--- src/rtl/oflow_score_calc_multi_channel_fsm.sv ---
// oflow_score_calc_multi_channel_fsm: runs rounds of NUM_CH similarity-metric engines until the buffer read finishes
module oflow_score_calc_multi_channel_fsm #(
  parameter int NUM_CH = 2,
  parameter int ID_LEN = 12,
  parameter int RND_W  = 8
) (
  input  logic                     clk,
  input  logic                     reset_N,
  input  logic                     start_score_calc,
  input  logic                     abort,
  input  logic                     done_read,
  input  logic [NUM_CH*ID_LEN-1:0] id_vec,
  input  logic [NUM_CH-1:0]        done_similarity_metric,
  output logic [NUM_CH-1:0]        start_similarity_metric,
  output logic                     busy,
  output logic                     done_score_calc,
  output logic [RND_W-1:0]         round_cnt,
  output logic                     err_unexpected_done
);
  localparam logic [1:0] IDLE = 2'd0, START = 2'd1, WAIT = 2'd2, FIN = 2'd3;
  logic [1:0] state;
  logic [NUM_CH-1:0] en_mask, done_mask, id_en, good, next_mask;
  logic last, accept, complete, err_hit, finish;
  genvar c;
  generate
    for (c = 0; c < NUM_CH; c++) begin : g_en
      if (c == 0) begin : g_first
        assign id_en[c] = 1'b1;
      end else begin : g_rest
        assign id_en[c] = |id_vec[c*ID_LEN +: ID_LEN];
      end
    end
  endgenerate
  // a done only counts if it is still awaited in the current round
  assign good      = done_similarity_metric & en_mask & ~done_mask;
  assign next_mask = done_mask | good;
  assign complete  = state == WAIT && next_mask == en_mask;
  assign finish    = last || done_read;
  assign accept    = state == IDLE && start_score_calc && !abort;
  assign err_hit   = |done_similarity_metric &&
                     (state != WAIT || |(done_similarity_metric & ~en_mask) || |(done_similarity_metric & done_mask));
  assign start_similarity_metric = state == START ? en_mask : '0;
  assign busy            = state != IDLE;
  assign done_score_calc = state == FIN;
  always_ff @(posedge clk or negedge reset_N) begin
    if (!reset_N) begin
      state               <= IDLE;
      en_mask             <= '0;
      done_mask           <= '0;
      last                <= 1'b0;
      round_cnt           <= '0;
      err_unexpected_done <= 1'b0;
    end else begin
      err_unexpected_done <= accept ? 1'b0 : (err_hit ? 1'b1 : err_unexpected_done);
      if (accept)
        round_cnt <= '0;
      else if (complete && !abort && round_cnt != {RND_W{1'b1}})
        round_cnt <= round_cnt + RND_W'(1);
      if (abort) begin
        state     <= IDLE;
        done_mask <= '0;
        last      <= 1'b0;
      end else begin
        case (state)
          IDLE: begin
            last <= 1'b0;
            if (start_score_calc) begin
              state   <= START;
              en_mask <= id_en;
            end
          end
          START: begin
            done_mask <= '0;
            last      <= finish;
            state     <= WAIT;
          end
          WAIT: begin
            done_mask <= next_mask;
            last      <= finish;
            if (complete) begin
              state   <= finish ? FIN : START;
              en_mask <= finish ? en_mask : id_en;
            end
          end
          default: state <= IDLE;
        endcase
      end
    end
  end
endmodule

--- config.mk ---
export PLATFORM = asap7
export DESIGN_NAME = oflow_score_calc_multi_channel_fsm
export DESIGN_NICKNAME = d
export VERILOG_FILES = /design/src/rtl/oflow_score_calc_multi_channel_fsm.sv
export SDC_FILE = /design/constraint.sdc
export NUM_CORES = 1
export LEC_CHECK = 0
export BUFFER_PORTS_ARGS = -buffer_cell BUFx2_ASAP7_75t_R
export CAP_MARGIN = 20
export CORE_UTILIZATION = 49
export CORNER = WC
export CTS_CLUSTER_DIAMETER = 20
export CTS_CLUSTER_SIZE = 40
export DETAILED_ROUTE_END_ITERATION = 10
export HOLD_SLACK_MARGIN = 12.0
export PLACE_DENSITY_LB_ADDON = 0.2
export SETUP_SLACK_MARGIN = 40.0
export SLEW_MARGIN = 20
export SYNTH_ARGS = -nofsm -noshare
export SYNTH_HDL_FRONTEND = slang
export SYNTH_SLANG_ARGS = --single-unit
--- constraint.sdc ---
# times in ps, capacitances in fF
create_clock -name clk -period 580 [get_ports clk]
set_input_delay 87 -clock clk [delete_from_list [all_inputs] [get_ports clk]]
set_output_delay 87 -clock clk [all_outputs]
set_load 2 [all_outputs]
Word level (Yosys, flattened, before mapping) --
Index checks and enable logic that the tools add are counted.
Word-level totals: logic and storage cells 68, register bits 16, ROM bits 0, output and inout bits 13, RAM bits 0, bits in latches 0, memories kept 0, input bits 31
Cells by class: divide/modulo/power cells 0, $lt $le $gt $ge 0, equal/unequal tests 11, bitwise operators 8, add/sub/neg operators 1, $mul 0, shift-type cells 0, multiplexer cells 18, reduce and logical (&&, ||, !) cells 24
Operator list (number):
- $mux 2 | 9
- $mux 8 | 2
- $reduce_or 12->1 | 1
- $add 8x1->8 const B | 1
- $and 2x2->2 | 4
- $ne 2x2->1 const B | 4
- $ne 8x8->1 const B | 1
- $pmux 2 s2 | 2
- $reduce_bool 2->1 | 4
- $reduce_or 2->1 | 4
- $logic_and 1x1->1 | 6
- $ne 3x3->1 const B | 2
- $pmux 2 s3 | 1
- $reduce_bool 3->1 | 2
- $reduce_and 5->1 | 1
- $eq 2x2->1 const B | 2
- $not 2->2 | 2
- $logic_or 1x1->1 | 3
- $mux 1 | 3
- $eq 2x1->1 const B | 1
- $eq 2x2->1 | 1
- $logic_not 2->1 | 1
- $or 2x2->2 | 1
- $pmux 1 s2 | 1
- 3 further kinds | 3

Depth between registers and ports, before layout --
Gate-level depths: netlist of run 1.
depth in word-level cells 9, mapped depth 6, mapped depth without buffers 5

Least setup slack after synthesis of run 1 --
No wires, ideal clock.
path type register to register, start reg round_cnt[2], end reg round_cnt[3], slack 148.7 ps, cell stages (with the launch flop) 7, required time 546.7 ps, data arrival time 398.1 ps, clock period less this slack 431.3 ps, path buffers 1, cells stage by stage DFFASRHQNx1 > OR5x2 > OR4x1 > AND4x2 > NOR2x1 > AO32x1 > BUFx2
Between the ends: word-level cells in the longest chain between the ends 3, elaborated cells on any way between the ends 6, classes of those cells 1 x add/sub; 1 x eq/ne; 2 x mux; 2 x reduce/logical
Ends and longest elaborated chain:
- start, declared | line 17 | output logic [RND_W-1:0] round_cnt,
- start signal, assigned | line 58 | round_cnt <= round_cnt + RND_W'(1);
- $add 8x1->8 / $ne 8x8->1 (equally long branches) | line 58, 57
- $mux 8 / $logic_and 1x1->1 (equally long branches) | line 57 | else if (complete && !abort && round_cnt != {RND_W{1'b1}})
- $mux 8 / $reduce_bool 2->1 (equally long branches)
Several ways; a longest one is shown, not always the timed one. The select of a mux whose other input is x is not followed. A chain may end at the register's enable or synchronous reset.

Worst setup path after layout of run 1 --
start reg round_cnt[0], end reg round_cnt[2]
The elaborated chain is that of the path after synthesis.

==> qor.tcl, run 1 <==
set qor(netlist.top_cell.by_area) {DFFASRHQNx1_ASAP7_75t_R}
set qor(ys_types) 29
set qor(setup.worst_path.end) {round_cnt[2]}
set qor(hold_ws_ps) 24.1
set qor(timing_max_transition_violations_final) 0
set qor(fin_crit_share) 0.797
set qor(worst-endpoint-arrival_ps) 505
set qor(ctsLongestPathBuffers) 2
set qor(hold_viol) 0
set qor(rrSetupSlack_ps) 118
set qor(detail_route.wirelength_um) 281
set qor(status) {complete, no violations}
set qor(drive_gt1_frac) 0.382
set qor(stdcell_count) 190
set qor(post_synth_most_frequent_cells) {INVx1_ASAP7_75t_R (20), DFFASRHQNx1_ASAP7_75t_R (16), AND3x1_ASAP7_75t_R (8), NOR2x1_ASAP7_75t_R (8), OR4x1_ASAP7_75t_R (7)}
set qor(grt_start_max_net_pins) 17
set qor(final_skew_ps) 4.81
set qor(vdd_ir_max_mv) 1.57
set qor(detail_route.drc_violations) 0
set qor(seq_area_frac_synth) 0.418
set qor(synthCells) 109
set qor(p_leak_nw) 189
set qor(syn_to_final_growth_pct) 26.3
set qor(synthesis.area_per_instance_sq_um) 0.133
set qor(first_pass_iters) 2
set qor(yosys_most_used_dff) {DFFASRHQNx1_ASAP7_75t_R}
set qor(die_area_sq_um) 55.4
set qor(vias_per_cell) 5.98
set qor(timing.rr.end) {round_cnt[2]}
set qor(wire_length_of_the_first_global_routing_pass_um) 466
set qor(synth_warnings) 1
set qor(cts.sinks) 16
set qor(end_kind) {flop}
set qor(post-synth-top-count-cell) {INVx1_ASAP7_75t_R}
set qor(rows) 19
set qor(place.gp.congestion) 0.532
set qor(worstPathMaxFanout) 13
set qor(dpl.hpwl_um) 224
set qor(wire_per_inst_um) 1.48
set qor(first_iteration_detailed_routing_drc_count) 77
set qor(tritoncts) {built}
set qor(setup_viol_count_final) 0
set qor(postSynthRegisterBits) 16
set qor(worstMarginPinSlew_ps) 152
set qor(synth_top_cell_area_share) 0.418
set qor(cts_repair_resize_count) 0
set qor(core_area_sq_um) 27.7
set qor(cts_hold_buffers) 0
set qor(htree_levels) 1
set qor(cp_data_required_time_ps) 622
set qor(clock_tree.root_cell) {BUFx2_ASAP7_75t_R}
set qor(io_pins) 44
set qor(timing_worst_setup_path_type) {reg2reg}
set qor(timing.critical_path.from_type) {flop}
set qor(postCtsSetupRepairBufs) 0
set qor(initial_utilization) 0.524
set qor(die_width_um) 7.44
set qor(layout_min_cycle_time_ps) 462
set qor(antenna-diode-count) 0
set qor(clk_pin_slew_ps) 43
set qor(synth_async_sr_flop_share) 1.00
set qor(maxClockFrequency_ghz) 2.16
set qor(die_h_um) 7.44
set qor(routed-via-count) 1136
set qor(timing.max_cap.violations) 0
set qor(max-slew-margin-rel) 0.524
set qor(clock_latency_on_the_worst_skew_pair_ps) 63
set qor(ant_nets) 0
set qor(place.detailed.instances) 186
set qor(min_path_type) {in2async}
set qor(placement.io_buffers) 31
set qor(first_global_vias) 1085
set qor(grt_remaining_overflow) 0
set qor(total_clock_buffers_created_by_cts) 3
set qor(synth_area_sq_um) 14.5
set qor(setup_total_negative_slack_ps) 0
set qor(worst_setup_path_startpoint) {round_cnt[0]}
set qor(fillCellCount) 156
set qor(grt.total_usage) 0.0628
set qor(rsz0062_at_grt) {false}
set qor(power_density_mw_per_mm2) 2580
set qor(worst_r2r_startpoint) {round_cnt[0]}
set qor(num-nets-final) 184
set qor(synth.top_cells.by_area) {DFFASRHQNx1_ASAP7_75t_R (42%), INVx1_ASAP7_75t_R (6.0%), OR4x1_ASAP7_75t_R (4.9%)}
set qor(reg2reg_depth) 5
registers in the layout, indices dropped and copies added, names as in the netlist:
name	count
last	1
en_mask	2
done_mask	2
state	2
err_unexpected_done	1
round_cnt	8
layout by cell type (no fill, tap or decap):
master,n
AO32x1_ASAP7_75t_R,1
AOI211x1_ASAP7_75t_R,1
AOI21x1_ASAP7_75t_R,2
OA211x2_ASAP7_75t_R,3
INVx1_ASAP7_75t_R,20
OR5x2_ASAP7_75t_R,2
AO21x1_ASAP7_75t_R,6
BUFx8_ASAP7_75t_R,1
AND3x1_ASAP7_75t_R,8
AO221x2_ASAP7_75t_R,3
OA33x2_ASAP7_75t_R,1
NAND2x1_ASAP7_75t_R,4
OR2x2_ASAP7_75t_R,1
OR4x2_ASAP7_75t_R,1
TIEHIx1_ASAP7_75t_R,16
OR4x1_ASAP7_75t_R,7
BUFx2_ASAP7_75t_R,34
OA22x2_ASAP7_75t_R,2
AO221x1_ASAP7_75t_R,1
DFFASRHQNx1_ASAP7_75t_R,16
OA21x2_ASAP7_75t_R,3
NAND3x1_ASAP7_75t_R,1
NOR2x1_ASAP7_75t_R,8
OAI22x1_ASAP7_75t_R,1
AOI22x1_ASAP7_75t_R,1
AND4x2_ASAP7_75t_R,1
AO22x1_ASAP7_75t_R,1
AND2x2_ASAP7_75t_R,6
area by class of cell:
class / instances / area, sq um / share of cell area
tie: 16 / 0.700 / 0.0382
multi-input combinational: 65 / 6.93 / 0.378
sequential: 16 / 6.07 / 0.331
clock buffer: 4 / 0.394 / 0.0215
tap: 38 / 1.11 / 0.0605
inverter: 20 / 0.875 / 0.0477
timing repair buffer: 31 / 2.26 / 0.123
per-layer routing:
layer  track usage  routed length, um  vias up
M7               0                  0        -
M6               0                  0        0
M5          0.0214                 11        0
M4          0.0268                 31       16
M3           0.119                130       81
M2           0.141                107      590
M1               -                  -      449
power by group:
part	internal (mW)	total, mW	switching [mW]
registers	0.0176	0.0193	0.00164
logic	0.00537	0.0115	0.00596
clock network	0.00867	0.0165	0.00783
total	0.0317	0.0473	0.0154
logic make-up after synthesis:
kind of cell,share of synthesized area
buf+inv,0.102
compound gates,0.220
flops,0.418
simple gates,0.257
other cells,0.00302
worst max-delay path, cell delays in order, from the launching register on:
cell	delay, ps
DFFASRHQNx1_ASAP7_75t_R	128
OR5x2_ASAP7_75t_R	99
OR4x1_ASAP7_75t_R	62
AND4x2_ASAP7_75t_R	53
NOR2x1_ASAP7_75t_R	41
AO221x2_ASAP7_75t_R	56
metrics by stage:
step	util	cell area (sq um)	power (mW)	worst slack, ps
after floorplan	-	15.2	0.0276	149
after global placement	0.647	17.9	0.0311	127
after detailed placement	0.647	17.9	0.0313	121
after CTS	0.662	18.3	0.0476	122
after global routing	0.662	18.3	0.0490	109
final	0.662	18.3	0.0473	118
worst min-delay path by stage:
stage | startpoint | endpoint | slack (ps) | cells after the start
final | reset_N | round_cnt[1] | 24 | 1
after global routing | reset_N | round_cnt[1] | 24 | 1
after CTS | reset_N | round_cnt[1] | 26 | 1
after detailed placement | round_cnt[7] | round_cnt[7] | 93 | 1
after global placement | round_cnt[7] | round_cnt[7] | 90 | 1
after floorplan | reset_N | done_mask[0] | 59 | 0
(Power assumes the default switching activity.)
==> run 2, diff against run 1 <==
Clock period 580 ps to 470 ps, I/O delays scaled along.
==> qor.tcl, run 2 (synthesis results as in run 1) <==
set qor(io_pins) 44
set qor(timing_max_transition_violations_final) 0
set qor(timing.max_cap.violations) 0
set qor(clock_latency_on_the_worst_skew_pair_ps) 63
set qor(first_global_vias) 1144
set qor(finalPower_mw) 0.0539
set qor(cts.sinks) 16
set qor(registers.top_by_ff_count) {round_cnt}
set qor(final_skew_ps) 4.77
set qor(p_leak_nw) 201
set qor(share_seq_of_total_power) 0.417
set qor(antenna-diode-count) 0
set qor(setup_total_negative_slack_ps) 0
set qor(dpl_worst_slack_ps) 29.0
set qor(vias_per_cell) 6.07
set qor(ctsLongestPathBuffers) 2
set qor(stdcell_count) 200
set qor(max-slew-margin-rel) 0.657
set qor(worstPathMaxFanout) 7
set qor(status) {complete, no violations}
set qor(layout_common_cells) {BUFx2_ASAP7_75t_R (44), INVx1_ASAP7_75t_R (19), DFFASRHQNx1_ASAP7_75t_R (16), TIEHIx1_ASAP7_75t_R (16), AND3x1_ASAP7_75t_R (8)}
set qor(tritoncts) {built}
set qor(fin_crit_share) 0.893
set qor(layout_commonest_cell) {BUFx2_ASAP7_75t_R}
set qor(place.gp.congestion) 0.532
set qor(wire_per_inst_um) 1.58
set qor(core_area_sq_um) 27.7
set qor(wire_length_of_the_first_global_routing_pass_um) 487
set qor(hold_ws_ps) 34.4
set qor(grt_start_max_net_pins) 17
set qor(ant_nets) 0
set qor(layout_min_cycle_time_ps) 420
set qor(maxClockFrequency_ghz) 2.38
set qor(rows) 19
set qor(placement.io_buffers) 31
set qor(finalWorstSetupSlack_ps) 50.1
set qor(worstMarginPinSlew_ps) 110
set qor(setup_viol_count_final) 0
set qor(hold_viol) 0
set qor(die_width_um) 7.44
set qor(largest_register_ff_count) 8
set qor(p_comb_frac) 0.318
set qor(cp_data_required_time_ps) 511
set qor(syn_to_final_growth_pct) 31.4
set qor(timing_worst_setup_path_type) {reg2reg}
set qor(vdd_ir_max_mv) 1.32
set qor(detail_route.drc_violations) 0
set qor(fin_area_sq_um) 19.1
set qor(min_path_type) {in2async}
set qor(internal_power_mw) 0.0346
set qor(power.net_switching_mw) 0.0191
set qor(clock_power_share) 0.265
set qor(end_kind) {flop}
set qor(clock_tree.root_cell) {BUFx2_ASAP7_75t_R}
set qor(first_iteration_detailed_routing_drc_count) 40
set qor(detail_route.wirelength_um) 315
set qor(dpl_cell_area_sq_um) 18.4
set qor(switching_share) 0.354
set qor(multi_input_area_sq_um) 7.09
set qor(initial_utilization) 0.524
set qor(timing.critical_path.from_type) {flop}
set qor(place.detailed.instances) 192
set qor(first_pass_iters) 4
set qor(utilization) 0.688
set qor(rsz0062_at_grt) {false}
set qor(die_h_um) 7.44
set qor(clk_pin_slew_ps) 41
set qor(routed-via-count) 1214
set qor(num-nets-final) 195
set qor(grt.total_usage) 0.0667
set qor(fillCellCount) 159
set qor(die_area_sq_um) 55.4
set qor(worst-endpoint-arrival_ps) 461
set qor(power_density_mw_per_mm2) 2830
set qor(ff_latch_area_sq_um) 6.07
set qor(htree_levels) 1
set qor(dpl.hpwl_um) 235
set qor(total_clock_buffers_created_by_cts) 3
set qor(grt_remaining_overflow) 0
set qor(drive_gt1_frac) 0.426
-- run 2: cell types whose count changed in the layout (fill, tap and decap cells not counted), sizes merged --
cell and delta:
BUF +9, AND4 +1
-- run 2: path summary, 6_finish.rpt --
kind / start / to / slack (ps) / depth (start not counted)
worst min register to register: round_cnt[7] / round_cnt[7] / 89 / 1
min in group clk: abort / round_cnt[7] / 45 / 3
worst min-delay path: reset_N / en_mask[0] / 34 / 2
max in group asynchronous: reset_N / round_cnt[2] / 403 / 2
worst max-delay path: round_cnt[0] / round_cnt[6] / 50 / 5
worst max register to register: round_cnt[0] / round_cnt[6] / 50 / 5
-- run 2: worst max-delay path, cell delays in order, from the launching register on --
cell and delay, ps:
DFFASRHQNx1_ASAP7_75t_R 103, OR5x2_ASAP7_75t_R 98, OR4x1_ASAP7_75t_R 70, AND4x2_ASAP7_75t_R 49
NOR2x2_ASAP7_75t_R 28, AO221x2_ASAP7_75t_R 50
-- run 2: power by group through the flow --
stage | registers (mW) | logic, mW | clock network, mW
after floorplan | 0.0233 | 0.0108 | 0
after global placement | 0.0231 | 0.0161 | 0
after detailed placement | 0.0231 | 0.0163 | 0
after CTS | 0.0225 | 0.0166 | 0.0146
after global routing | 0.0225 | 0.0181 | 0.0153
final | 0.0225 | 0.0171 | 0.0143
-- run 2: timing repair --
action | in CTS | in global routing
gates cloned | 0 | 1
setup buffers | 1 | 2
setup endpoints to repair | 4 | 5
hold endpoints to repair | 2 | 0
pin swaps | 0 | 1
resized for setup | 1 | 1
hold buffers | 1 | 0
-- run 2: final cells by class --
| cell class | instances | area share |
|---|---|---|
| inverter | 20 | 0.0467 |
| timing repair buffer | 41 | 0.157 |
| sequential | 16 | 0.318 |
| multi-input combinational | 66 | 0.372 |
| tap | 38 | 0.0581 |
| tie | 16 | 0.0367 |
| clock buffer | 3 | 0.0115 |
-- run 2: routing by layer --
metal | wire, um | vias to the layer above | track usage | part of all wire
M5 | 13 | 0 | 0.0259 | 0.041
M2 | 107 | 634 | 0.142 | 0.34
M7 | 0 | - | 0 | 0
M3 | 160 | 89 | 0.132 | 0.51
M4 | 34 | 18 | 0.0268 | 0.11
M1 | - | 473 | - | -
M6 | 0 | 0 | 0 | 0
==> run 3, diff against run 2 <==
Settings changed: ABC_AREA set to 1, CORE_UTILIZATION 49 to 54, CTS_BUF_LIST set to BUFx8_ASAP7_75t_R.
==> qor.tcl, run 3 <==
set qor(registers.top_by_ff_count) {round_cnt}
set qor(power.net_switching_mw) 0.0309
set qor(timing_max_transition_violations_final) 0
set qor(worst-endpoint-arrival_ps) 437
set qor(maxClockFrequency_ghz) 2.48
set qor(synth-compound-area-share) 0.160
set qor(htree_levels) 1
set qor(detail_route.wirelength_um) 323
set qor(synth_top_cell_area_share) 0.330
set qor(end_kind) {flop}
set qor(synthesis.area_per_instance_sq_um) 0.139
set qor(antenna-diode-count) 0
set qor(synth_warnings) 1
set qor(syn_to_final_growth_pct) 24.7
set qor(hold_viol) 0
set qor(share_seq_of_total_power) 0.317
set qor(total_clock_buffers_created_by_cts) 3
set qor(switching_share) 0.343
set qor(rows) 21
set qor(cts_repair_resize_count) 0
set qor(vias_per_cell) 5.80
set qor(finalPower_mw) 0.0901
set qor(synthCells) 132
set qor(cts_hold_buffers) 0
set qor(synth_area_sq_um) 18.4
set qor(p_leak_nw) 242
set qor(clock_latency_on_the_worst_skew_pair_ps) 62
set qor(post-synth-top-count-cell) {DFFASRHQNx1_ASAP7_75t_R}
set qor(first_pass_iters) 2
set qor(timing_worst_setup_path_type) {reg2reg}
set qor(worstMarginPinSlew_ps) 142
set qor(drive_gt1_frac) 0.380
set qor(rsz0062_at_grt) {false}
set qor(die_area_sq_um) 61.4
set qor(cp_data_required_time_ps) 503
set qor(place.detailed.instances) 217
set qor(setup_total_negative_slack_ps) 0
set qor(clock_power_share) 0.369
set qor(ctsLongestPathBuffers) 2
set qor(dpl.hpwl_um) 266
set qor(p_comb_frac) 0.314
set qor(timing.critical_path.from_type) {flop}
set qor(utilization) 0.700
set qor(seq_area_frac_synth) 0.330
set qor(post_synth_most_frequent_cells) {DFFASRHQNx1_ASAP7_75t_R (16), INVx1_ASAP7_75t_R (15), AO21x1_ASAP7_75t_R (11)}
set qor(setup_viol_count_final) 0
set qor(place.gp.congestion) 0.515
set qor(grt_start_max_net_pins) 17
set qor(synth_comb_area_leader) {simple AND/OR/NAND/NOR gates}
set qor(die_h_um) 7.84
set qor(layout_common_cells) {BUFx2_ASAP7_75t_R (31), DFFASRHQNx1_ASAP7_75t_R (16), TIEHIx1_ASAP7_75t_R (16), INVx1_ASAP7_75t_R (15), AO21x1_ASAP7_75t_R (11)}
set qor(cts.sinks) 16
set qor(ff_latch_area_sq_um) 6.07
set qor(fillCellCount) 193
set qor(status) {complete, no violations}
set qor(min_path_type) {in2async}
set qor(initial_utilization) 0.562
set qor(clock_tree.root_cell) {BUFx8_ASAP7_75t_R}
set qor(first_global_vias) 1245
set qor(xor_and_xnor_area_share_after_synthesis) 0.0436
set qor(core_area_sq_um) 32.8
set qor(postSynthRegisterBits) 16
set qor(yosys_most_used_dff) {DFFASRHQNx1_ASAP7_75t_R}
set qor(synth.top_cells.by_area) {DFFASRHQNx1_ASAP7_75t_R (33%), NAND3x1_ASAP7_75t_R (7.0%), AO21x1_ASAP7_75t_R (5.2%)}
set qor(stdcell_count) 221
set qor(worstPathMaxFanout) 7
set qor(first_iteration_detailed_routing_drc_count) 16
set qor(num-nets-final) 211
set qor(max-slew-margin-rel) 0.557
set qor(routed-via-count) 1282
set qor(wire_length_of_the_first_global_routing_pass_um) 543
set qor(largest_register_ff_count) 8
set qor(clk_pin_slew_ps) 20
set qor(power_density_mw_per_mm2) 3920
set qor(post_synth_and_or_nand_nor_area_fraction) 0.385
set qor(tritoncts) {built}
set qor(layout_min_cycle_time_ps) 404
set qor(postCtsSetupRepairBufs) 0
set qor(internal_power_mw) 0.0590
set qor(layout_commonest_cell) {BUFx2_ASAP7_75t_R}
set qor(ant_nets) 0
set qor(hold_ws_ps) 18.4
set qor(netlist.top_cell.by_area) {DFFASRHQNx1_ASAP7_75t_R}
set qor(reg2reg_depth) 7
set qor(fin_crit_share) 0.860
set qor(grt.total_usage) 0.0707
set qor(grt_remaining_overflow) 0
set qor(ys_types) 25
set qor(final_skew_ps) 1.63
set qor(die_width_um) 7.84
set qor(post_synth_fa_ha_maj_area_fraction) 0
set qor(rrSetupSlack_ps) 66
set qor(timing.rr.end) {round_cnt[5]}
set qor(placement.io_buffers) 31
set qor(worst_r2r_startpoint) {en_mask[0]}
set qor(detail_route.drc_violations) 0
set qor(io_pins) 44
set qor(vdd_ir_max_mv) 3.58
set qor(timing.max_cap.violations) 0
set qor(synth_async_sr_flop_share) 1.00
set qor(multi_input_area_sq_um) 10.8
set qor(wire_per_inst_um) 1.46
[run 3: cell count changes after synthesis, sizes merged, moves of 4 or more]
cell and change:
OR4 -6, NOR3 +5, OAI21 +8, NOR2 +6, NAND2 +10, XOR2 +5
AOI21 +4, AO21 +5, AO221 -4, BUF -4, NAND3 +9
[run 3: cell families after synthesis]
kind of cell	Yosys count
AO/OA/AOI/OAI	28
XOR/XNOR	5
buffers and inverters	26
flip-flops	16
other	1
AND/OR/NAND/NOR	56
[run 3: routing by layer]
| metal | vias to the layer above | wire length [um] | global-route usage |
|---|---|---|---|
| M7 | - | 0 | 0 |
| M6 | 0 | 0 | 0 |
| M5 | 0 | 14 | 0.0245 |
| M4 | 17 | 36 | 0.0340 |
| M3 | 84 | 158 | 0.141 |
| M2 | 680 | 114 | 0.148 |
| M1 | 501 | - | - |
[run 3: stage by stage]
step / instance area [sq um] / setup slack (ps)
after floorplan: 19.1 / 97.0
after global placement: 22.2 / 72.6
after detailed placement: 22.2 / 65.5
after CTS: 22.9 / 65.4
after global routing: 22.9 / 52.1
final: 22.9 / 66.0
[run 3: how the worst max path moves through the flow]
stage | cells after the start | start | to | slack (ps)
final | 7 | en_mask[0] | round_cnt[5] | 66
after floorplan | 7 | en_mask[1] | round_cnt[5] | 97
after global placement | 7 | en_mask[1] | round_cnt[5] | 73
after detailed placement | 7 | en_mask[1] | round_cnt[5] | 65
after CTS | 7 | en_mask[0] | round_cnt[5] | 65
after global routing | 7 | en_mask[1] | round_cnt[5] | 52
[run 3: critical path, cell delays in order, from the launching register on]
cell                     delay (ps)
DFFASRHQNx1_ASAP7_75t_R         123
INVx2_ASAP7_75t_R                43
NOR2x1_ASAP7_75t_R               36
NOR3x2_ASAP7_75t_R               29
NAND3x1_ASAP7_75t_R              20
OAI21x1_ASAP7_75t_R              71
NAND2x2_ASAP7_75t_R              29
NAND2x2_ASAP7_75t_R              23
[run 3: power by group through the flow]
stage	clock, mW	combinational (mW)	sequential [mW]
4_1_cts	0.0335	0.0284	0.0285
3_5_place_dp	0	0.0283	0.0290
3_3_place_gp	0	0.0279	0.0289
5_1_grt	0.0346	0.0297	0.0288
2_1_floorplan	0	0.0224	0.0280
6_report	0.0332	0.0283	0.0285
[run 3: final cells by class]
class	instances	area share
multi-input combinational	89	0.472
sequential	16	0.264
timing repair buffer	31	0.0985
tap	42	0.0534
inverter	23	0.0508
clock buffer	4	0.0305
tie	16	0.0305
